### src/rtl/uart_rx_if.sv
// Wishbone dbus bundle shared by the CPU (master) and the UART receiver (slave).
interface uart_rx_if;
   logic [31:0] wb_dbus_adr;
   logic [31:0] wb_dbus_dat;
   logic [3:0]  wb_dbus_sel;
   logic        wb_dbus_we;
   logic        wb_dbus_cyc;
   logic [31:0] rdt;
   logic        ack;

   modport master (
      output wb_dbus_adr, wb_dbus_dat, wb_dbus_sel, wb_dbus_we, wb_dbus_cyc,
      input  rdt, ack
   );

   modport slave (
      input  wb_dbus_adr, wb_dbus_dat, wb_dbus_sel, wb_dbus_we, wb_dbus_cyc,
      output rdt, ack
   );
endinterface

### src/rtl/uart_rx.sv
// 16x-oversampling 8N1 UART receiver with a small byte FIFO and a
// DATA/STATUS register pair on the Wishbone dbus.
module uart_rx #(
   parameter int                AWIDTH = 8,
   parameter logic [AWIDTH-1:0] ADDR   = 8'h50,
   parameter int                DEPTH  = 4
) (
   input  logic      wb_clk,
   input  logic      wb_rst,
   uart_rx_if.slave  bus,
   input  logic      baud_en,
   input  logic      rx,
   output logic      ready,
   output logic      busy
);

   localparam int PW = $clog2(DEPTH);
   localparam int CW = $clog2(DEPTH + 1);

   localparam logic [1:0] IDLE  = 2'd0;
   localparam logic [1:0] START = 2'd1;
   localparam logic [1:0] DATA  = 2'd2;
   localparam logic [1:0] STOP  = 2'd3;

   logic          rx_meta, rxs, rxs_d;
   logic [1:0]    state;
   logic [3:0]    cnt;
   logic [2:0]    bit_idx;
   logic [7:0]    shreg;
   logic          brk;
   logic          push_req;
   logic          stop_sample;
   logic [7:0]    mem [DEPTH];
   logic [PW-1:0] wptr, rptr;
   logic [CW-1:0] count;
   logic [3:0]    count_w;
   logic          empty, full, pop, do_push, ovr_set, ferr_set, w1c;
   logic          ovr, ferr;
   logic          match;
   logic [31:0]   rd_data;
   logic          unused_bits;

   // Sync flops reset to the idle level so reset never fakes a start edge.
   always_ff @(posedge wb_clk) begin
      if (wb_rst) begin
         rx_meta <= 1'b1;
         rxs     <= 1'b1;
         rxs_d   <= 1'b1;
      end else begin
         rx_meta <= rx;
         rxs     <= rx_meta;
         rxs_d   <= rxs;
      end
   end

   assign stop_sample = (state == STOP) && !brk && baud_en && (cnt == 4'd15);
   assign ferr_set    = stop_sample && !rxs;
   assign busy        = (state != IDLE);

   // A low stop bit parks the FSM in STOP (brk) until the line returns high.
   always_ff @(posedge wb_clk) begin
      if (wb_rst) begin
         state    <= IDLE;
         cnt      <= 4'd0;
         bit_idx  <= 3'd0;
         shreg    <= 8'd0;
         brk      <= 1'b0;
         push_req <= 1'b0;
      end else begin
         push_req <= stop_sample && rxs;
         case (state)
            IDLE: begin
               if (rxs_d && !rxs) begin
                  cnt   <= 4'd0;
                  state <= START;
               end
            end
            START: begin
               if (baud_en) begin
                  if (cnt == 4'd7) begin
                     if (rxs) begin
                        state <= IDLE;
                     end else begin
                        cnt     <= 4'd0;
                        bit_idx <= 3'd0;
                        state   <= DATA;
                     end
                  end else begin
                     cnt <= cnt + 4'd1;
                  end
               end
            end
            DATA: begin
               if (baud_en) begin
                  if (cnt == 4'd15) begin
                     shreg <= {rxs, shreg[7:1]};
                     cnt   <= 4'd0;
                     if (bit_idx == 3'd7) state <= STOP;
                     else                 bit_idx <= bit_idx + 3'd1;
                  end else begin
                     cnt <= cnt + 4'd1;
                  end
               end
            end
            default: begin
               if (brk) begin
                  if (rxs) begin
                     brk   <= 1'b0;
                     state <= IDLE;
                  end
               end else if (baud_en) begin
                  if (cnt == 4'd15) begin
                     if (rxs) state <= IDLE;
                     else     brk   <= 1'b1;
                  end else begin
                     cnt <= cnt + 4'd1;
                  end
               end
            end
         endcase
      end
   end

   assign match = bus.wb_dbus_cyc && (bus.wb_dbus_adr[31:32-AWIDTH] == ADDR);

   always_ff @(posedge wb_clk) begin
      if (wb_rst) bus.ack <= 1'b0;
      else        bus.ack <= match && !bus.ack;
   end

   assign empty   = (count == '0);
   assign full    = (count == CW'(DEPTH));
   assign ready   = !empty;
   assign count_w = 4'(count);
   assign pop     = bus.ack && !bus.wb_dbus_we && !bus.wb_dbus_adr[2] && !empty;
   assign do_push = push_req && (!full || pop);
   assign ovr_set = push_req && full && !pop;
   assign w1c     = bus.ack && bus.wb_dbus_we && bus.wb_dbus_adr[2] && bus.wb_dbus_sel[0];

   always_ff @(posedge wb_clk) begin
      if (do_push) mem[wptr] <= shreg;
   end

   always_ff @(posedge wb_clk) begin
      if (wb_rst) begin
         wptr  <= '0;
         rptr  <= '0;
         count <= '0;
      end else begin
         if (do_push) wptr <= wptr + PW'(1);
         if (pop)     rptr <= rptr + PW'(1);
         if (do_push && !pop)      count <= count + CW'(1);
         else if (!do_push && pop) count <= count - CW'(1);
      end
   end

   // A flag being set in the same cycle as its W1C clear stays set.
   always_ff @(posedge wb_clk) begin
      if (wb_rst) begin
         ovr  <= 1'b0;
         ferr <= 1'b0;
      end else begin
         ovr  <= ovr_set  || (ovr  && !(w1c && bus.wb_dbus_dat[1]));
         ferr <= ferr_set || (ferr && !(w1c && bus.wb_dbus_dat[2]));
      end
   end

   always_comb begin
      rd_data = 32'd0;
      if (bus.wb_dbus_adr[2]) rd_data = {25'd0, count_w[2:0], 1'b0, ferr, ovr, !empty};
      else if (!empty)        rd_data = {24'd0, mem[rptr]};
   end

   assign bus.rdt = bus.ack ? rd_data : 32'd0;

   assign unused_bits = ^{bus.wb_dbus_dat[31:3], bus.wb_dbus_dat[0], bus.wb_dbus_sel[3:1],
                          bus.wb_dbus_adr[31-AWIDTH:3], bus.wb_dbus_adr[1:0]};

endmodule

### src/flat_wrapper.sv
// flat-port wrapper written by rule: the top's interface ports become plain ports
module uart_rx_flat 
#(
   parameter int                AWIDTH = 8,
   parameter logic [AWIDTH-1:0] ADDR   = 8'h50,
   parameter int                DEPTH  = 4
)
  (wb_clk, wb_rst, baud_en, rx, ready, busy, bus_wb_dbus_adr, bus_wb_dbus_dat, bus_wb_dbus_sel, bus_wb_dbus_we, bus_wb_dbus_cyc, bus_rdt, bus_ack);
  uart_rx_if bus_i ();
  input  logic wb_clk;
  input  logic wb_rst;
  input  logic baud_en;
  input  logic rx;
  output logic ready;
  output logic busy;
  input wire logic [$bits(bus_i.wb_dbus_adr)-1:0] bus_wb_dbus_adr;
  input wire logic [$bits(bus_i.wb_dbus_dat)-1:0] bus_wb_dbus_dat;
  input wire logic [$bits(bus_i.wb_dbus_sel)-1:0] bus_wb_dbus_sel;
  input wire logic [$bits(bus_i.wb_dbus_we)-1:0] bus_wb_dbus_we;
  input wire logic [$bits(bus_i.wb_dbus_cyc)-1:0] bus_wb_dbus_cyc;
  output wire logic [$bits(bus_i.rdt)-1:0] bus_rdt;
  output wire logic [$bits(bus_i.ack)-1:0] bus_ack;
  assign bus_i.wb_dbus_adr = bus_wb_dbus_adr;
  assign bus_i.wb_dbus_dat = bus_wb_dbus_dat;
  assign bus_i.wb_dbus_sel = bus_wb_dbus_sel;
  assign bus_i.wb_dbus_we = bus_wb_dbus_we;
  assign bus_i.wb_dbus_cyc = bus_wb_dbus_cyc;
  assign bus_rdt = bus_i.rdt;
  assign bus_ack = bus_i.ack;
  uart_rx #(.AWIDTH(AWIDTH), .ADDR(ADDR), .DEPTH(DEPTH)) u_core (.wb_clk(wb_clk), .wb_rst(wb_rst), .bus(bus_i), .baud_en(baud_en), .rx(rx), .ready(ready), .busy(busy));
endmodule
### config.mk
export PLATFORM = ihp-sg13g2
export DESIGN_NAME = uart_rx_flat
export DESIGN_NICKNAME = d
export VERILOG_FILES = /design/src/rtl/uart_rx_if.sv /design/src/rtl/uart_rx.sv /design/src/flat_wrapper.sv
export SDC_FILE = /design/constraint.sdc
export NUM_CORES = 1
export LEC_CHECK = 0
export BUFFER_PORTS_ARGS = -buffer_cell sg13g2_buf_1
export CAP_MARGIN = 20
export CORE_UTILIZATION = 25
export DETAILED_ROUTE_END_ITERATION = 8
export PLACE_DENSITY = 0.44
export SLEW_MARGIN = 20
export SYNTH_ARGS = -nofsm -noshare
export SYNTH_HDL_FRONTEND = slang
export SYNTH_SLANG_ARGS = --single-unit
### constraint.sdc
create_clock -name wb_clk -period 2.7 [get_ports wb_clk]
set_input_delay 0.54 -clock wb_clk [delete_from_list [all_inputs] [get_ports wb_clk]]
set_output_delay 0.54 -clock wb_clk [all_outputs]
set_load 0.02 [all_outputs]
# Word level (Yosys, flattened, before mapping)
# Memories as Yosys holds them, arrays and structs flattened. A register that Yosys moved wholly into a read port is not among the register bits.
# Cells that the tools add are included.
[classes]
addsub = 6
n_mul = 0
n_div = 0
magnitude_cmp = 0
eq_ne = 19
shift = 0
n_mux = 42
bitwise = 0
reduce_logical = 49
[ops]
columns = ["operator", "n"]
rows = [
  ["32-bit 2-to-1 mux", 2],
  ["4-bit 2-to-1 mux", 9],
  ["2-bit 2-to-1 mux", 13],
  ["3-bit 2-to-1 mux", 8],
  ["1-bit logical AND", 23],
  ["7-bit AND reduction", 2],
  ["4-bit one-hot mux with 3 select lines", 1],
  ["1-bit logical NOT", 11],
  ["8-bit by 7-bit equality test with 1-bit output, second input constant", 1],
  ["8-bit 2-to-1 mux", 1],
  ["2-bit by 1-bit inequality test with 1-bit output, second input constant", 4],
  ["2-bit inequality test, second input constant", 4],
  ["4-bit inequality test, second input constant", 2],
  ["8-bit AND reduction", 1],
  ["3-bit by 1-bit adder with 3-bit output, second input constant", 2],
  ["3-bit equality test, second input constant", 2],
  ["1-bit 2-to-1 mux", 6],
  ["2-bit one-hot mux with 3 select lines", 1],
  ["3-bit one-hot mux with 2 select lines", 1],
  ["2-bit nonzero test", 3],
  ["2-bit by 1-bit adder with 2-bit output, second input constant", 2],
  ["4-bit by 1-bit adder with 4-bit output, second input constant", 1],
  ["2-bit equality test, second input constant", 2],
  ["4-bit by 3-bit equality test with 1-bit output, second input constant", 1],
  ["11 further kinds", 13],
]
[totals]
regBits = 32
latchBits = 0
mem_bits_rw = 32
romBits = 0
in_bits = 74
output_inout_bits = 35
word_cells = 132
n_memories = 1
[mem_list]
columns = ["memory", "words", "width", "rd", "rd_clocked_by_memory_dff", "wr", "line_no", "text"]
rows = [
  ["u_core.mem", 4, 8, 1, 1, 1, "uart_rx.sv:33", "logic [7:0] mem [DEPTH];"],
]

# Logic depth before layout (Yosys ltp)
# Gate-level depths: netlist of run 1.
[logic_depth]
depth_word = 10
depth_mapped = 8
mapped_depth_nobuf = 5

# Least setup slack after synthesis of run 1
# No wires, ideal clock.
[synth_timing]
path_type = "in2reg"
start = "input port bus_wb_dbus_adr[2]"
end = "memory u_core.mem[3][1]"
setup_time_ns = 0.122
t_arrival_ns = 1.446
required_time_ns = 2.578
path_slack_ns = 1.132
stages = 7
n_path_buf = 2
path_cell_list = "buf_8 -> nand2b_2 -> o21ai_1 -> o21ai_1 -> buf_4 -> nor3_2 -> mux2_1"
[synth_via]
elab_chain_len = 7
[synth_rtl]
columns = ["element", "line_no", "text"]
rows = [
  ["start, declared", "flat_wrapper.sv:16", "input wire logic [$bits(bus_i.wb_dbus_adr)-1:0] bus_wb_dbus_adr;"],
  ["1-bit logical NOT", "uart_rx.sv:135", "assign pop = bus.ack && !bus.wb_dbus_we && !bus.wb_dbus_adr[2] && !empty;"],
  ["1-bit logical AND (2 in a row)", "uart_rx.sv:135", ""],
  ["1-bit logical OR", "uart_rx.sv:136", "assign do_push = push_req && (!full || pop);"],
  ["1-bit logical AND", "uart_rx.sv:136", ""],
  ["1-bit 2-to-1 mux", "uart_rx.sv:141", "if (do_push) mem[wptr] <= shreg;"],
  ["1-bit 2-to-1 mux (not written as such)", "uart_rx.sv:141", ""],
  ["end, declared", "uart_rx.sv:33", ""],
]
# No other way between the ends.

==> results of run 1 <==
cells in the mapped netlist, drive strengths merged (5+ instances only):
library cell,n
a22oi,10
a21oi,18
nand2,21
nor3,12
nor2b,6
dfrbpq,66
and2,9
buf,37
nor4,9
or2,5
inv,14
mux4,8
mux2,35
nor2,24
o21ai,8
nand2b,7
nand3,10
kinds of logic (layout without fill, tap and decap cells):
| group | after synthesis | count (layout) |
|---|---|---|
| compound gates | 42 | 42 |
| xor+xnor | 4 | 4 |
| buf+inv | 51 | 83 |
| mux | 43 | 43 |
| simple gates | 112 | 112 |
| flops | 66 | 66 |
| other cells | 2 | 90 |
flip-flops by register name, indices dropped and copies added, names as in the netlist, 2 cells and up, named ones only:
name and cells:
u_core.wptr 2, u_core.bit_idx 3, u_core.state 2, u_core.shreg 8, u_core.mem 32, u_core.count 3
u_core.cnt 4, u_core.rptr 2
where the power goes:
part	internal [mW]	switching, mW
clock	0.900	0.363
sequential	1.32	0.00188
combinational	0.0132	0.0457
per-layer routing:
| layer | share of wire (%) | vias up |
|---|---|---|
| Metal2 | 52 | 985 |
| Metal1 | - | 1304 |
| Metal4 | 0.64 | 0 |
| Metal5 | 0 | - |
| Metal3 | 48 | 13 |
worst max path at each step:
stage                  startpoint  depth (start not counted)                to  slack (ns)
3_3_place_gp   bus_wb_dbus_adr[2]                          6  u_core.mem[2][7]        0.77
5_1_grt                  register                          4        bus_rdt[4]        0.65
2_1_floorplan  bus_wb_dbus_adr[2]                          7  u_core.mem[3][1]        1.13
3_5_place_dp   bus_wb_dbus_adr[2]                          7  u_core.mem[1][7]        0.79
6_report                 register                          4        bus_rdt[4]        0.77
4_1_cts                  register                          4        bus_rdt[4]        0.72
worst max-delay path, stage by stage (launching register included):
cell	delay [ns]
dfrbpq_1	0.46
mux4_1	0.37
a22oi_1	0.09
nor2_1	0.05
buf_1	0.12
through the flow:
stage          setup slack (ns)  total power, mW  hold WS [ns]  cells
2_1_floorplan              1.13             1.39         0.265    408
3_3_place_gp              0.768             1.39         0.269    409
3_5_place_dp              0.785             1.39         0.271    409
4_1_cts                   0.719             2.67         0.281    440
5_1_grt                   0.650             2.73         0.299    440
6_report                  0.767             2.65         0.279    440
final cells by class:
class | instances | area [sq um]
Clock buffer | 17 | 749
Clock inverter | 14 | 76.2
Fill cell | 1550 | 16000
Inverter | 14 | 76.2
Multi-Input combinational cell | 201 | 2450
Sequential cell | 66 | 3230
Tie cell | 90 | 653
Timing Repair Buffer | 38 | 276
==> flow_metrics.tcl, run 1 <==
set metrics [dict create \
    seq_area_frac_synth_pct 53.2 \
    fin_area_sq_um 7520 \
    finalSetupTns_ns 0 \
    rr_endpoint "u_core.mem[1][7]" \
    ant_nets 0 \
    grt_antenna_before_repair 0 \
    crit_path_max_fanout 8 \
    avgSynthCellArea_sq_um 19.0 \
    drt_iter0_drc 104 \
    drv_fanout 1 \
    vias 2302 \
    syn_area_sq_um 6080 \
    fin_crit_ns 1.93 \
    synthMuxAreaShare_pct 15.5 \
    violations "fanout limit" \
    synth_cells 320 \
    cap_viol_max_count 0 \
    viasPerCell 5.23 \
    synth-seq-cells 66 \
    yosys_warnings 1 \
    r2r_start "u_core.bus.ack" \
    crit_arrival_ns 1.39 \
    finalCritPeriodShare_pct 71.6 \
    start_util_pct 25.8 \
    root_buffer "buf_8" \
    synth_comb_area_leader "simple AND/OR/NAND/NOR gates" \
    io_pins 109 \
    clock_path_buffers 2 \
    min_to "u_core.rxs" \
    ys.flop_type "dfrbpq_1" \
    die_w_microns 191 \
    reg2reg_depth 6 \
    gp_congestion 0.510 \
    fp-row-count 40 \
    post-route-util_pct 32.0 \
    drc 0 \
    grt-busiest-layer "Metal2" \
    use_metal3_pct 6.78 \
    cts-htree-levels 4 \
    metal2_length_microns 5350 \
    ff2ff_setup_slack_ns 1.22 \
    antenna_cells 0 \
    post_cts_resized 0 \
    critPathCaptureType "primary output" \
    insertion_delay_ns 0.29 \
    max-slew-margin-rel_pct 82.1 \
    dp_hpwl_microns 7880 \
    finClkSkew_ns 0.00574 \
    run_status "finished, violations left" \
    worst_setup_path_start_kind "register" \
    n_tap_cell 0 \
    wl_microns 10400 \
    holdCritStartpoint "u_core.rx_meta" \
    rsz0062_at_grt "no" \
    tightest_slew_ns 0.448 \
    die_y_microns 191 \
    dpl_cell_area_sq_um 6690 \
    grt_pass1_vias 2470 \
    clkTransAtPathRegs_ns 0.03 \
    drive_gt1_share_pct 5.68 \
    maxSlewViolCount 0 \
    fin_nets 502 \
    cts_post_setup_buffers_inserted 0 \
    grt-ovfl-total 0 \
    gr-usage-metal2_pct 9.47 \
    syn2layout_area_growth_pct 23.7 \
    groute.layer.metal4.usage_pct 0 \
    cts_buffers 17 \
    required_ns 2.16 \
    synth_top_area_share_pct 53.2 \
    io_buffers 28 \
    dieArea_sq_um 36500 \
    peakVddDrop_mv 12.4 \
    clock-sinks 66 \
    firstDrtPassIters 4 \
    grt_util_all_layers_pct 4.00 \
    coreArea_sq_um 23500 \
    yosys-top-cells-area "dfrbpq_1 (53%), mux2_1 (10%), mux4_1 (5.0%)" \
    hold_buffers 0 \
    min_path_type "register to register" \
    cts_tree "built" \
    grt_max_degree 17 \
    powerDensity_nw_per_um2 352 \
    path_class "register to primary output" \
    leakage_nw 1030 \
    fmaxAchievable_mhz 517 \
    wl_metal3_microns 4930 \
    hold_violations 0 \
    synth_compound_area_share_pct 6.98 \
    synth_xor_area_share_pct 0.955 \
    synth_cell_types 35 \
    synth-simple-area-share_pct 17.0 \
    hold_depth 1 \
    grt_pass1_wl_microns 16200 \
    yosys.area.top_type "dfrbpq_1" \
    mostFrequentLayoutCells "dfrbpq_1 (66), tiehi (66), buf_1 (38)" \
    dr_wl_metal4_microns 66 \
    setup_viol 0 \
    wl_per_cell_microns 23.5 \
]
Power figures use the tool's default switching activity.
==> run 2: changes to the inputs <==
- PLACE_DENSITY: 0.44 -> 0.46
- clock period: 2.7 -> 1.56 ns (I/O delays scaled with it)
==> run 2 against run 1 <==
  * Die area unchanged
  * The run still ends with fanout limit unresolved
  * Count of clock-buffer cells in the layout unchanged
  * Largest power group unchanged
  * Critical path depth up 1
  * Hold slack worse by 0.14 ns
  * Clock power up 75%
  * Via count up 4.4%
  * First-iteration DRC count down 20%
  * Sequential cell count unchanged
  * Routed wire length up 3.7%
  * Global-route usage up 0.18 points
  * Register-to-register slack worse by 0.95 ns
  * Combinational power up 76%
==> flow_metrics.tcl, run 2 (synthesis gave the netlist of run 1 again) <==
set metrics [dict create \
    insertion_delay_ns 0.29 \
    die_w_microns 191 \
    cts_buffers 17 \
    ant_nets 0 \
    tightest_slew_ns 0.229 \
    gp_congestion 0.505 \
    dpl_cell_area_sq_um 6830 \
    mostFrequentLayoutCells "tiehi (66), dfrbpq_1 (65), buf_1 (50)" \
    wl_microns 10700 \
    finClkSkew_ns 0.00480 \
    maxSlewViolCount 0 \
    clock_path_buffers 2 \
    coreArea_sq_um 23500 \
    path_class "register to primary output" \
    violations "fanout limit" \
    cts-htree-levels 4 \
    required_ns 1.25 \
    finalSetupTns_ns 0 \
    clock-sinks 66 \
    io_buffers 28 \
    die_y_microns 191 \
    wl_per_cell_microns 23.5 \
    grt_util_all_layers_pct 4.18 \
    drc 0 \
    min_path_type "input port to register" \
    wl_metal3_microns 4910 \
    grt_pass1_wl_microns 16900 \
    drt_iter0_drc 83 \
    grt_max_degree 17 \
    cap_viol_max_count 0 \
    drv_fanout 1 \
    dp_hpwl_microns 8060 \
    clkTransAtPathRegs_ns 0.03 \
    antenna_cells 0 \
    start_util_pct 25.8 \
    fin_crit_ns 1.45 \
    fin_nets 519 \
    ff2ff_setup_slack_ns 0.27 \
    cts_tree "built" \
    filler_cell_count 1542 \
    hold_buffers 0 \
    top_register "u_core.mem" \
    dieArea_sq_um 36500 \
    post-route-util_pct 32.7 \
    final_common_cell "tiehi" \
    fmaxAchievable_mhz 690 \
    largest_reg_flops 32 \
    finalCritPeriodShare_pct 93.0 \
    grt_pass1_vias 2604 \
    vias 2404 \
    powerDensity_nw_per_um2 597 \
    setup_viol 0 \
    n_tap_cell 0 \
    io_pins 109 \
    fp-row-count 40 \
    hold_violations 0 \
    leakage_nw 1020 \
    reg_top3 "u_core.mem: 32 flops, u_core.shreg: 8 flops, u_core.cnt: 4 flops" \
    viasPerCell 5.26 \
    grt_antenna_before_repair 0 \
    critPathCaptureType "primary output" \
    crit_arrival_ns 1.14 \
    metal2_length_microns 5780 \
    peakVddDrop_mv 6.12 \
    rsz0062_at_grt "no" \
    max-slew-margin-rel_pct 90.9 \
    worst_setup_path_start_kind "register" \
    grt-ovfl-total 0 \
    firstDrtPassIters 4 \
    drive_gt1_share_pct 7.22 \
    dr_wl_metal4_microns 49 \
    syn2layout_area_growth_pct 26.7 \
    crit_path_max_fanout 8 \
    run_status "finished, violations left" \
    fin_area_sq_um 7700 \
    root_buffer "buf_8" \
]
==> run 2: changes by cell type in the layout (fill, tap and decap cells not counted), sizes merged <==
cell / change
buf: +17
==> run 2: timing repair <==
item,CTS,global route
setup endpoints to repair,7,5
pin swaps,0,1
setup buffers,0,3
resized for setup,1,3
==> run 2: per-stage QoR <==
| stage | setup slack, ns | std cells | power, mW | hold slack, ns |
|---|---|---|---|---|
| floorplan | 0.220 | 408 | 2.40 | 0.265 |
| global placement | 0.108 | 423 | 2.41 | 0.270 |
| detailed placement | 0.124 | 423 | 2.41 | 0.272 |
| CTS | 0.0126 | 454 | 4.64 | 0.116 |
| global route | 0.00180 | 457 | 4.73 | 0.116 |
| finish | 0.110 | 457 | 4.60 | 0.138 |
==> run 2: critical path: stages, from the launching register on <==
cell	delay, ns
dfrbpq_1	0.18
buf_8	0.11
mux4_1	0.28
a22oi_1	0.10
nor2_1	0.05
buf_1	0.12
==> run 2: path summary, 6_finish.rpt <==
check	to	depth (start not counted)	from
worst max-delay path	bus_rdt[4]	5	register
worst min-delay path	u_core.bus.ack	2	bus_wb_dbus_adr[25]
worst max register to register	u_core.mem[3][3]	7	u_core.bus.ack
worst min register to register	u_core.rxs	1	u_core.rx_meta
==> run 2: per-layer routing <==
layer / share of wire, % / GRT usage, % / vias to the layer above
Metal3: 46 / 6.91 / 17
Metal2: 54 / 10.1 / 1050
Metal5: 0 / 0 / -
Metal4: 0.46 / 0 / 0
Metal1: - / - / 1337
==> run 2: layout make-up <==
type	instances	area [sq um]	area share (%)
sequential	66	3240	42.0
multi-input combinational	201	2470	32.0
clock buffer	17	749	9.73
tie	90	653	8.48
timing repair buffer	55	445	5.77
clock inverter	14	76.2	0.990
inverter	14	76.2	0.990
==> run 2: power breakdown <==
group | switching, mW | internal (mW)
Clock | 0.637 | 1.56
Combinational | 0.0795 | 0.0249
Sequential | 0.00390 | 2.29
Total | 0.720 | 3.87
